===== config.mk =====
export PLATFORM = asap7
export DESIGN_NAME = muldiv_seq_ctrl
export DESIGN_NICKNAME = d
export VERILOG_FILES = /design/src/rtl/muldiv_seq_ctrl.sv
export SDC_FILE = /design/constraint.sdc
export NUM_CORES = 1
export LEC_CHECK = 0
export BUFFER_PORTS_ARGS = -buffer_cell BUFx4_ASAP7_75t_R
export CORE_UTILIZATION = 50
export CORNER = BC
export CTS_CLUSTER_SIZE = 25
export DETAILED_ROUTE_END_ITERATION = 10
export PLACE_DENSITY_LB_ADDON = 0.1
export SYNTH_ARGS = -nofsm -noshare
export SYNTH_HDL_FRONTEND = slang
export SYNTH_SLANG_ARGS = --single-unit

===== constraint.sdc =====
# times in ps, capacitances in fF
create_clock -name clk -period 184 [get_ports clk]
set_input_delay 18.4 -clock clk [delete_from_list [all_inputs] [get_ports clk]]
set_output_delay 18.4 -clock clk [all_outputs]
set_load 5 [all_outputs]

===== src/rtl/muldiv_seq_ctrl.sv =====
// Sequencer for the shared mult/div unit: start pulses, completion wait, Hi/Lo commit.
// Optional MULDIV_DIVM_EN routes MDR to both div operands for op=10.
module muldiv_seq_ctrl #(
  parameter int MULT_CYCLES = 32,
  parameter int DIV_TIMEOUT = 63,
  parameter int CNT_W       = 6
) (
  input  logic       clk,
  input  logic       reset,
  input  logic       start,
  input  logic [1:0] op,
  input  logic       div_end,
  input  logic       DIVQ,
  output logic       mult_ctrl,
  output logic       div_ctrl,
  output logic       DIVASelect,
  output logic       DIVBSelect,
  output logic       MDSelect,
  output logic       HiCtrl,
  output logic       LoCtrl,
  output logic       busy,
  output logic       done,
  output logic       div_zero,
  output logic       timeout
);

  typedef enum logic [2:0] {
    IDLE,
    MUL_RUN,
    DIV_RUN,
    WRITE,
    FIN
  } state_t;

  localparam logic [CNT_W-1:0] MUL_LAST = CNT_W'(MULT_CYCLES - 1);
  localparam logic [CNT_W-1:0] DIV_LIM  = CNT_W'(DIV_TIMEOUT);
  localparam logic [CNT_W-1:0] CNT_MAX  = '1;

  state_t           state_q, state_d;
  logic [CNT_W-1:0] cnt_q, cnt_d;
  logic             mul_q, mul_d;
  logic             zero_q, zero_d;
  logic             to_q, to_d;
  logic             cnt_sat;

`ifdef MULDIV_DIVM_EN
  logic             divm_q, divm_d;
`endif

  assign cnt_sat = (cnt_q == CNT_MAX);

  // State, counter and latched op/abort flags
  always_ff @(posedge clk) begin
    if (reset) begin
      state_q <= IDLE;
      cnt_q   <= '0;
      mul_q   <= 1'b0;
      zero_q  <= 1'b0;
      to_q    <= 1'b0;
`ifdef MULDIV_DIVM_EN
      divm_q  <= 1'b0;
`endif
    end else begin
      state_q <= state_d;
      cnt_q   <= cnt_d;
      mul_q   <= mul_d;
      zero_q  <= zero_d;
      to_q    <= to_d;
`ifdef MULDIV_DIVM_EN
      divm_q  <= divm_d;
`endif
    end
  end

  // Next state: accept command, count run cycles, pick commit or abort
  always_comb begin
    state_d = state_q;
    cnt_d   = cnt_q;
    mul_d   = mul_q;
    zero_d  = zero_q;
    to_d    = to_q;
`ifdef MULDIV_DIVM_EN
    divm_d  = divm_q;
`endif
    case (state_q)
      IDLE: begin
        if (start && op != 2'b11) begin
          mul_d  = (op == 2'b00);
          zero_d = 1'b0;
          to_d   = 1'b0;
          cnt_d  = '0;
`ifdef MULDIV_DIVM_EN
          divm_d = (op == 2'b10);
`endif
          state_d = (op == 2'b00) ? MUL_RUN : DIV_RUN;
        end
      end
      MUL_RUN: begin
        if (!cnt_sat) cnt_d = cnt_q + 1'b1;
        if (cnt_q == MUL_LAST) state_d = WRITE;
      end
      DIV_RUN: begin
        if (!cnt_sat) cnt_d = cnt_q + 1'b1;
        if (DIVQ) begin
          zero_d  = 1'b1;
          state_d = FIN;
        end else if (div_end) begin
          state_d = WRITE;
        end else if (cnt_q == DIV_LIM) begin
          to_d    = 1'b1;
          state_d = FIN;
        end
      end
      WRITE:   state_d = FIN;
      FIN:     state_d = IDLE;
      default: state_d = IDLE;
    endcase
  end

  // Moore output decode from state, counter and latched op/flags
  always_comb begin
    mult_ctrl  = (state_q == MUL_RUN) && (cnt_q == '0);
    div_ctrl   = (state_q == DIV_RUN) && (cnt_q == '0);
    busy       = (state_q != IDLE);
    MDSelect   = (state_q != IDLE) && mul_q;
    HiCtrl     = (state_q == WRITE);
    LoCtrl     = (state_q == WRITE);
    done       = (state_q == FIN);
    div_zero   = (state_q == FIN) && zero_q;
    timeout    = (state_q == FIN) && to_q;
`ifdef MULDIV_DIVM_EN
    DIVASelect = (state_q == DIV_RUN) && divm_q;
    DIVBSelect = (state_q == DIV_RUN) && divm_q;
`else
    DIVASelect = 1'b0;
    DIVBSelect = 1'b0;
`endif
  end

endmodule

== Yosys cells after proc, flatten, opt, wreduce, memory -nomap -nowiden ==
Index checks and enable logic that the tools add are counted.

* Register bits after elaboration: 12
* Input port bits: 7

* Add/sub/neg operators: 1
* Eq/ne operators: 15
* Multiplexer cells: 17
* Reductions and logical operators: 18

{| class="wikitable"
|+ Operator list
! cell !! number
|-
| $ne 2x2->1 const B || 8
|-
| $mux 3 || 5
|-
| $mux 6 || 2
|-
| $pmux 3 s4 || 1
|-
| $pmux 6 s2 || 1
|-
| $reduce_and 3->1 || 3
|-
| $add 6x1->6 const B || 1
|-
| $eq 3x2->1 const B || 2
|-
| $eq 6x5->1 const B || 1
|-
| $eq 6x6->1 const B || 1
|-
| $logic_and 1x1->1 || 6
|-
| $logic_not 6->1 || 1
|-
| $mux 1 || 5
|-
| $reduce_and 5->1 || 1
|-
| $ne 4x4->1 const B || 1
|-
| $pmux 1 s2 || 2
|-
| $reduce_bool 2->1 || 2
|-
| $eq 3x1->1 const B || 1
|-
| $eq 3x3->1 const B || 1
|-
| $logic_not 3->1 || 1
|-
| $reduce_bool 3->1 || 1
|-
| $logic_not 2->1 || 1
|-
| $mux 2 || 1
|-
| $reduce_and 2->1 || 1
|-
| $reduce_or 2->1 || 1
|}

== Longest topological paths before layout ==
Gate-level depths: netlist of run 1.

* Depth after elaboration: 5
* Gate-level depth with buffers: 6
* Mapped depth without buffers: 4

== Worst setup path after synthesis of run 1 ==
OpenSTA, ideal clock, no wires.

* Path type: register to register
* Start: reg cnt_q[0]
* End: reg cnt_q[5]
* Arrival time: 150.2 ps
* Path slack: 18.6 ps
* Stages on the path, launching flop included: 6
* Cells stage by stage: DFFHQNx1 BUFx6f OR5x1 OR3x1 NAND2x1 OA211x2

* Word-level cells in the longest chain between the ends: 3
* Elaborated cells between the ends (all ways): 6
* Those cells by class: add/sub: 1; eq/ne: 2; mux: 2; reduce/logical: 1

{| class="wikitable"
|+ RTL lines
! element !! RTL line !! text
|-
| from (decl) || 40 || <nowiki>logic [CNT_W-1:0] cnt_q, cnt_d;</nowiki>
|-
| from (signal assigned) || 65 || <nowiki>cnt_q <= cnt_d;</nowiki>
|-
| $add 6x1->6 / $eq 6x6->1 (equally long branches) || 99, 103, 50 ||
|-
| $mux 6 / $ne 2x2->1 (equally long branches) || -- ||
|-
| $pmux 6 s2 / $reduce_and 3->1 (equally long branches) || -- ||
|}

Several ways; a longest one is shown, not always the timed one. The select of a mux whose other input is x is not followed.
A chain may end at the register's enable or synchronous reset.

== Worst setup path after layout of run 1 ==
* Start: reg state_q[1]
* End: out div_ctrl

* Word-level cells in the longest chain between the ends: 2

{| class="wikitable"
|+ RTL lines
! element !! RTL line !! text
|-
| from (decl) || 39 || <nowiki>state_t state_q, state_d;</nowiki>
|-
| from (signal assigned) || 64 || <nowiki>state_q <= state_d;</nowiki>
|-
| $eq 3x2->1 || 123 || <nowiki>div_ctrl = (state_q == DIV_RUN) && (cnt_q == '0);</nowiki>
|-
| $logic_and 1x1->1 || 123 ||
|-
| to (decl) || 15 || <nowiki>output logic div_ctrl,</nowiki>
|}

Every way passes these cells.

==> results of run 1 <==
[worst max-delay path: stages (launching register included)]
cell and delay (ps):
DFFHQNx1 46, BUFx3 20, INVx2 7, AND3x1 20, AND4x1 24, BUFx6f 15
[through the flow]
stage	hold slack, ps	total power (µW)	instances
floorplan	28.95	278.7	114
finish	4.973	405.2	182
detailed placement	40.65	307.7	167
global route	4.874	415.9	182
global placement	40.37	307.1	167
CTS	4.472	398.0	180
[power by group through the flow]
stage                     clock, µW  combinational [µW]  sequential [µW]
after floorplan                   0                 154              124
after CTS                      73.0                 201              124
final                          72.8                 209              123
after global placement            0                 179              128
after global routing           75.5                 217              124
after detailed placement          0                 180              128
[per-layer routing]
metal	share of wire	vias up
M1	-	447
M2	0.40	573
M3	0.47	68
M4	0.095	14
M5	0.029	0
M6	0	0
M7	0	-
[kinds of logic (layout without fill, tap and decap cells)]
group / count (synthesis) / after routing / synth area share
xor gates and xnor gates: 1 / 1 / 0.01289
and+or+nand+nor: 53 / 53 / 0.3963
buffers and inverters: 25 / 55 / 0.1429
AOI/OAI and AO/OA: 21 / 21 / 0.1869
DFF: 12 / 12 / 0.2578
other: 1 / 2 / 0.003222
[path summary, 6_finish.rpt]
| check | from | slack (ps) | cells past startpoint | endpoint |
|---|---|---|---|---|
| setup / recovery | state_q[1] | 3 | 5 | div_ctrl |
| hold / removal | reset | 5 | 2 | cnt_q[0] |
| setup reg to reg | state_q[1] | 9 | 6 | to_q |
| hold reg to reg | mul_q | 42 | 1 | mul_q |
[final cells by class]
| class | count | area share |
|---|---|---|
| sequential | 12 | 0.2005 |
| clock buffer | 4 | 0.01913 |
| inverter | 14 | 0.03661 |
| timing repair buffer | 37 | 0.2097 |
| tap | 38 | 0.06323 |
| tie | 2 | 0.004992 |
| multi-input combinational | 75 | 0.4659 |
[sequential cells by signal, summed over array words and instances (netlist names)]
signal	count
cnt_q	6
state_q	3
mul_q	1
to_q	1
zero_q	1
[synth_stat cells (3+ instances only)]
master	n
AND3x1	8
AND4x1	4
OA211x2	5
NOR3x1	4
OR5x1	3
BUFx2	4
BUFx6f	7
OA21x2	6
NOR2x1	10
INVx1	13
NAND2x1	5
OR3x2	3
DFFHQNx1	12
OR4x2	3
AOI21x1	3
OR3x1	7
[placed cells by master (no fill, tap or decap), types with 2 or more instances in the layout]
cell type  instances
INVx1             12
AND4x1             4
AOI21x1            3
BUFx4             10
OA211x2            5
AND3x1             7
NAND2x1            4
OAI21x1            2
OR3x2              3
AO21x1             2
NOR3x1             4
OA21x2             6
OR5x1              3
OR3x1              7
DFFHQNx1          11
OR2x2              2
AOI211x1           2
OR4x2              3
INVx2              2
BUFx4f             3
BUFx3             21
NOR2x1            10
BUFx6f             4
TIELOx1            2
BUFx2              3
[what timing repair did]
item / CTS / global route
setup buffers: 9 / 2
gates resized for setup: 12 / 0
setup endpoints to repair: 5 / 5
gates cloned: 0 / 0
pin swaps: 4 / 1
==> impl_metrics.ini, run 1 <==
[routing]
drt_iter0_markers = 19
drt-m2-wl_um = 110
wl_m3_um = 129
antenna_left = 0
dr.pass1.iters = 2
drc = 0
vias_per_cell = 6.055
drt-total-wl_um = 275
wl_per_cell_um = 1.511
m4WireLength_um = 26
vias = 1102

[global_route]
grt_use_m2 = 0.1624
grtUsagem3 = 0.1306
m4_usage = 0.02705
top_usage_layer = M2
grt_overflow = 0
grt_pass1_wl_um = 455
grt_max_degree = 15
grt_pass1_vias = 1023
grt_usage = 0.07015

[sta]
slew_viol_final = 0
setup_slack_ps = 2.560
tightestPinTransition_ps = 64.17
fin_worst_skew_ps = 1.946
fin_tns_setup_ps = 0
fmax_mhz = 5511
relSlewSlack = 0.7995
timing.final.crit_period_ps = 181.4
finalSetupViolCount = 0
hold_viol_final = 0
rsz0062_at_grt = true
period_share = 0.9861

[synthesis]
ys_ff_latch = 12
synth_area_leader_cell = DFFHQNx1
synth_cells = 113
syn_avg_cell_area_um2 = 0.1201
yosysWarnings = 1
synth_ff_type = DFFHQNx1
synth_top_area_frac = 0.2578
async_flop_share = 0
seq_area_frac_synth = 0.2578
netlist_area_um2 = 13.57
synth_area_leaders = DFFHQNx1, BUFx6f, NOR2x1
yosys.cell_types.count = 28

[pwr]
power_switching_uw = 153.6
pwr-share-seq = 0.304
ir_drop_mv = 10.35
swShare = 0.3791
p_clk_frac = 0.180
power_frac_comb = 0.516
intPower_uw = 251.6
p_leak_uw = 0.01263
powerDensity_nw_per_um2 = 23120

[clocking]
cts_buffer_depth = 2
h-tree-depth = 1
clk_latency_ps = 31
postCtsHoldBufs = 0
cts_root_buf = BUFx2
cts_tree = built
numCtsBuffers = 3
clk_pin_slew_worst_paths_ps = 18
clock-sinks = 12

[placed_design]
dp_slack_ps = 17.00
gp_congestion = 0.4859
hpwl_um = 199.4
portBuffers = 15
place_area_um2 = 15.91

[worst_setup_path]
end_kind = primary output
arrival_ps = 163
required_ps = 166
path_max_fanout = 4
critPathLaunchType = flip-flop
critPathKind = reg2out

[layout]
drive_above_1_share = 0.4861
finalInstanceArea_um2 = 17.53
fill_cells = 145
ff_latch_area_um2 = 3.514
n_antenna_cell = 0
areaGrowthSynthToFinish_pct = 29.11
multi_input_area_um2 = 8.165
finalNetCount = 152
fin_util = 0.6590

[floorplan]
num_io_pins = 18
die_w_um = 7.210
coreArea_um2 = 26.59
initial_core_util = 0.5104
rows = 19
die_h_um = 7.210
die-area_um2 = 51.98

[run_status]
status = complete, no violations

[min_path]
hold_class = in2reg

[run]
max_cap_violations = 0
Note: power is estimated with default switching activity, not from simulation.
==> run 2: changes to the inputs <==
--- a/config.mk
+++ b/config.mk
@@ -10,7 +10,7 @@
 export CORNER = BC
 export CTS_CLUSTER_SIZE = 25
 export DETAILED_ROUTE_END_ITERATION = 10
-export PLACE_DENSITY_LB_ADDON = 0.1
+export PLACE_DENSITY = 0.71
 export SYNTH_ARGS = -nofsm -noshare
 export SYNTH_HDL_FRONTEND = slang
 export SYNTH_SLANG_ARGS = --single-unit
==> run 2 against run 1 <==
  * Clock power fell by 27%
  * Register-to-register slack lost 3 ps
  * Clock-buffer cell count shrank 1
  * Combinational power decreased by 7%
  * Fmax is 0.59% higher
  * Global-route usage shrank 0.71 points
  * Critical endpoint unchanged
  * Largest cell class unchanged
==> impl_metrics.ini, run 2 (synthesis results as in run 1) <==
[worst_setup_path]
arrival_ps = 162
cpPeakStageDelay_ps = 48
r2r_slack_ps = 5
end_kind = primary output
critPathLaunchType = flip-flop
crit_slowest_cell = DFFHQNx1
required_ps = 166
rr_endpoint = cnt_q[4]
critPathKind = reg2out
crit_chain = BUFx3 > AND3x1 > AND4x1 > BUFx6f
r2r-start = state_q[1]
path_max_fanout = 4
reg2reg_depth = 6

[layout]
fill_cells = 151
drive_above_1_share = 0.4599
reg_top3 = cnt_q: 6 flops, state_q: 3 flops
n_antenna_cell = 0
largest_reg_flops = 6
fin_util = 0.6349
final_cell_mix = BUFx3, INVx1, BUFx4
finalNetCount = 146
areaGrowthSynthToFinish_pct = 24.38
layout_commonest_cell = BUFx3
regMostFlops = cnt_q

[run]
max_cap_violations = 0

[pwr]
powerDensity_nw_per_um2 = 22140
p_leak_uw = 0.01178
ir_drop_mv = 8.168

[floorplan]
rows = 19
die_w_um = 7.210
die-area_um2 = 51.98
die_h_um = 7.210
num_io_pins = 18
initial_core_util = 0.5104
coreArea_um2 = 26.59

[sta]
period_share = 0.9803
tightestPinTransition_ps = 59.58
finalSetupViolCount = 0
rsz0062_at_grt = true
slew_viol_final = 0
timing.final.crit_period_ps = 180.4
hold_viol_final = 0
fmax_mhz = 5544
relSlewSlack = 0.8138
fin_worst_skew_ps = 1.799
whs_ps = 8.328
fin_tns_setup_ps = 0
setup_slack_ps = 3.632

[routing]
vias_per_cell = 6.223
dr.pass1.iters = 2
drt-m2-wl_um = 95
wl_per_cell_um = 1.457
drt-total-wl_um = 255
drt_iter0_markers = 37
wl_m3_um = 125
drc = 0
antenna_left = 0
m4WireLength_um = 21
vias = 1089

[clocking]
clk_latency_ps = 30
h-tree-depth = 1
postCtsHoldBufs = 0
cts_buffer_depth = 2
clock-sinks = 12
clk_pin_slew_worst_paths_ps = 16
cts_tree = built
cts_root_buf = BUFx2
numCtsBuffers = 3

[placed_design]
portBuffers = 15
hpwl_um = 200.1
dp_slack_ps = 14.02
gp_congestion = 0.4797

[min_path]
hold_class = in2reg
hold_start = reset
min_to = to_q
hold_path_depth = 2

[global_route]
grt_pass1_vias = 997
grt_pass1_wl_um = 411
grt_max_degree = 15
grt_overflow = 0
grt_usage = 0.06307

[run_status]
status = complete, no violations
==> run 2: cell types whose count changed in the layout (fill, tap and decap cells not counted) <==
cell,before,now
BUFx6f,4,2
DFFHQNx2,1,2
AND3x2,1,0
BUFx3,21,15
BUFx4,10,13
BUFx4f,3,1
INVx2,2,1
DFFHQNx1,11,10
AND3x4,1,2
INVx1,12,13
==> run 2: stage by stage <==
stage                     cell area, µm²  total power [µW]  instances
after global placement             15.64             300.4        164
after detailed placement           15.64             301.8        164
after floorplan                    13.62             278.7        114
after global routing               16.88             385.2        175
final                              16.88             373.8        175
after CTS                          16.53             362.5        173
==> run 2: power breakdown <==
part,switching (µW),internal (µW),total (µW)
Combinational,100,93.8,194
Clock,31.4,22.1,53.4
Sequential,12.1,114,127
Total,143,230,374
==> run 2: routing by layer <==
layer | vias to the layer above | share of wire | GRT usage
M7 | - | 0 | 0
M4 | 16 | 0.082 | 0.02049
M3 | 58 | 0.49 | 0.1306
M2 | 581 | 0.37 | 0.1269
M5 | 0 | 0.051 | 0.03018
M1 | 434 | - | -
M6 | 0 | 0 | 0
==> run 2: worst max path at each step <==
stage	start	endpoint	slack, ps	cells after the start
floorplan	cnt_q[0]	cnt_q[5]	19	5
global placement	state_q[1]	cnt_q[2]	16	4
detailed placement	state_q[1]	cnt_q[5]	14	4
CTS	state_q[1]	timeout	0.8	5
global route	state_q[0]	div_ctrl	-1	4
finish	state_q[0]	div_ctrl	4	4
==> run 2: final cells by class <==
cell class | count | area (µm²) | share of cell area
multi-input cells | 75 | 8.267 | 0.4896
flip-flops and latches | 12 | 3.528 | 0.2090
repair buffers | 31 | 3.047 | 0.1805
well taps | 38 | 1.108 | 0.06563
inverters | 14 | 0.6269 | 0.03713
clock buffers | 3 | 0.2187 | 0.01295
tie cells | 2 | 0.08748 | 0.005181
==> run 2: repair_timing <==
action | CTS | global route
setup endpoints to repair | 5 | 5
setup buffers | 6 | 2
pin swaps | 0 | 3
resized for setup | 4 | 6
==> run 2: critical path, delay by kind of cell, from the launching register on <==
family / cells / cell delay [ps]
AND/OR/NAND/NOR: 2 / 47
buffers and inverters: 2 / 36
flip-flops: 1 / 48
==> run 3: changes to the inputs <==
--- a/config.mk
+++ b/config.mk
@@ -6,6 +6,7 @@
 export NUM_CORES = 1
 export LEC_CHECK = 0
 export BUFFER_PORTS_ARGS = -buffer_cell BUFx4_ASAP7_75t_R
+export CORE_ASPECT_RATIO = 0.7
 export CORE_UTILIZATION = 50
 export CORNER = BC
 export CTS_CLUSTER_SIZE = 25
==> constraint.sdc (replaced) <==
# times in ps, capacitances in fF
create_clock -name clk -period 184 [get_ports clk]
set_input_delay 27.6 -clock clk [delete_from_list [all_inputs] [get_ports clk]]
set_output_delay 27.6 -clock clk [all_outputs]
set_load 5 [all_outputs]
==> run 3 against run 2 <==
  * The run now ends with negative setup slack unresolved
  * Flip-flop and latch count is the same
  * Die area grew 0.64%
  * First-iteration DRC count shrank 41%
  * Cell count shrank 0.57%
  * Utilization grew 6.6 points
  * Critical path depth is the same
  * Non-clock buffer count grew 7
  * Worst hold slack gained 7.1 ps
  * Fmax shrank 3.5%
  * Critical endpoint unchanged
  * Largest cell class unchanged
  * Largest power group unchanged
==> impl_metrics.ini, run 3 (synthesis results as in run 1) <==
[run_status]
status = complete, but fails checks
violations = negative setup slack

[clocking]
clock-sinks = 12
numCtsBuffers = 3
h-tree-depth = 1
cts_root_buf = BUFx2
cts_tree = built
cts_buffer_depth = 2
clk_pin_slew_worst_paths_ps = 16
clk_latency_ps = 30

[routing]
drc = 0
vias_per_cell = 6.408
dr.pass1.iters = 2
drt-total-wl_um = 267
m4WireLength_um = 28
wl_m3_um = 119
vias = 1115
wl_per_cell_um = 1.534
antenna_left = 0
drt-m2-wl_um = 113
drt_iter0_markers = 22

[layout]
reg_top3 = cnt_q: 6 flops, state_q: 3 flops
n_antenna_cell = 0
ff_latch_area_um2 = 3.528
multi_input_area_um2 = 8.267
finalNetCount = 153
regMostFlops = cnt_q
layout_commonest_cell = BUFx3
final_cells = 174
fill_cells = 112
areaGrowthSynthToFinish_pct = 28.79
fin_util = 0.7012
final_cell_mix = BUFx3, INVx1, NOR2x1, DFFHQNx1, BUFx4
drive_above_1_share = 0.5000
largest_reg_flops = 6

[floorplan]
die-area_um2 = 52.32
die_w_um = 8.227
rows = 15
die_h_um = 6.359
initial_core_util = 0.5444
coreArea_um2 = 24.93
num_io_pins = 18

[min_path]
hold_class = in2reg

[worst_setup_path]
end_kind = primary output
crit_chain = INVx2 > AND3x1 > AND4x1 > BUFx6f
required_ps = 156
path_max_fanout = 6
critPathKind = reg2out
crit_slowest_cell = DFFHQNx2
arrival_ps = 159
cpPeakStageDelay_ps = 54
critPathLaunchType = flip-flop
cp_num_buf_inv = 2
cp_top_family = flip-flops

[sta]
slew_viol_final = 0
setup_slack_ps = -2.852
hold_viol_final = 0
fmax_mhz = 5352
finalSetupViolCount = 4
rsz0062_at_grt = true
tightestPinTransition_ps = 63.44
timing.final.crit_period_ps = 186.9
period_share = 1.015
relSlewSlack = 0.8017
fin_worst_skew_ps = 1.453

[placed_design]
portBuffers = 15
dp_slack_ps = 12.76
dp_cells = 157
hpwl_um = 202.6
gp_congestion = 0.4844

[run]
max_cap_violations = 0

[pwr]
powerDensity_nw_per_um2 = 22960
p_leak_uw = 0.01293
ir_drop_mv = 4.172

[global_route]
grt_max_degree = 15
grt_overflow = 0
grt_pass1_vias = 1026
grt_usage = 0.06703
grt_pass1_wl_um = 442
[run 3: cell types whose count changed in the layout (fill, tap and decap cells not counted)]
| cell | previous run | this run |
|---|---|---|
| BUFx3 | 15 | 22 |
| BUFx4 | 13 | 8 |
| BUFx6f | 2 | 6 |
| INVx1 | 13 | 11 |
| INVx2 | 1 | 3 |
| BUFx4f | 1 | 2 |
[run 3: where the power goes]
group | switching (µW) | leakage [µW] | internal, µW
sequential | 11.7 | 0.00206 | 114
combinational | 109 | 0.0107 | 113
clock | 31.6 | 0.000130 | 22.1
total | 152 | 0.0129 | 250
[run 3: stage by stage]
step | setup TNS, ps | cell area, µm² | hold slack [ps] | total power, µW
after CTS | -4.243 | 17.22 | 14.63 | 394.2
after detailed placement | 0 | 15.50 | 43.24 | 306.8
after global placement | 0 | 15.50 | 42.01 | 305.9
after floorplan | 0 | 13.62 | 38.15 | 278.7
after global routing | -24.90 | 17.48 | 14.77 | 412.5
final | -6.885 | 17.48 | 15.41 | 401.4
[run 3: repair_timing]
action | 4_1_cts | 5_1_grt
pin swaps | 6 | 2
hold buffers | 0 | 0
endpoints found under the setup margin | 7 | 9
gates cloned | 0 | 0
resized for setup | 16 | 4
setup buffers | 12 | 2
[run 3: worst register-to-register path, stage by stage (launching register included)]
cell and delay (ps):
DFFHQNx2 54, BUFx3 21, XNOR2x1 19, AOI211x1 32, AND4x1 29, OR3x2 13
[run 3: cell type report]
| type | instances | share of cell area |
|---|---|---|
| Timing Repair Buffer | 38 | 0.2202 |
| Tie cell | 2 | 0.005004 |
| Inverter | 14 | 0.03753 |
| Sequential cell | 12 | 0.2018 |
| Multi-Input combinational cell | 75 | 0.4729 |
| Tap cell | 30 | 0.05004 |
| Clock buffer | 3 | 0.01251 |
[run 3: final timing paths]
kind                    from  endpoint  slack [ps]  cells after the start
hold / removal         reset      to_q          15                      2
setup reg to reg  state_q[1]  cnt_q[4]           9                      5
setup / recovery  state_q[1]  div_ctrl          -3                      4
hold reg to reg        mul_q     mul_q          43                      1
[run 3: per-layer routing]
| layer | vias up | share of wire | track usage |
|---|---|---|---|
| M6 | 0 | 0 | 0 |
| M5 | 0 | 0.022 | 0.02243 |
| M2 | 591 | 0.42 | 0.1592 |
| M7 | - | 0 | 0 |
| M4 | 11 | 0.10 | 0.03205 |
| M1 | 448 | - | - |
| M3 | 65 | 0.45 | 0.1169 |
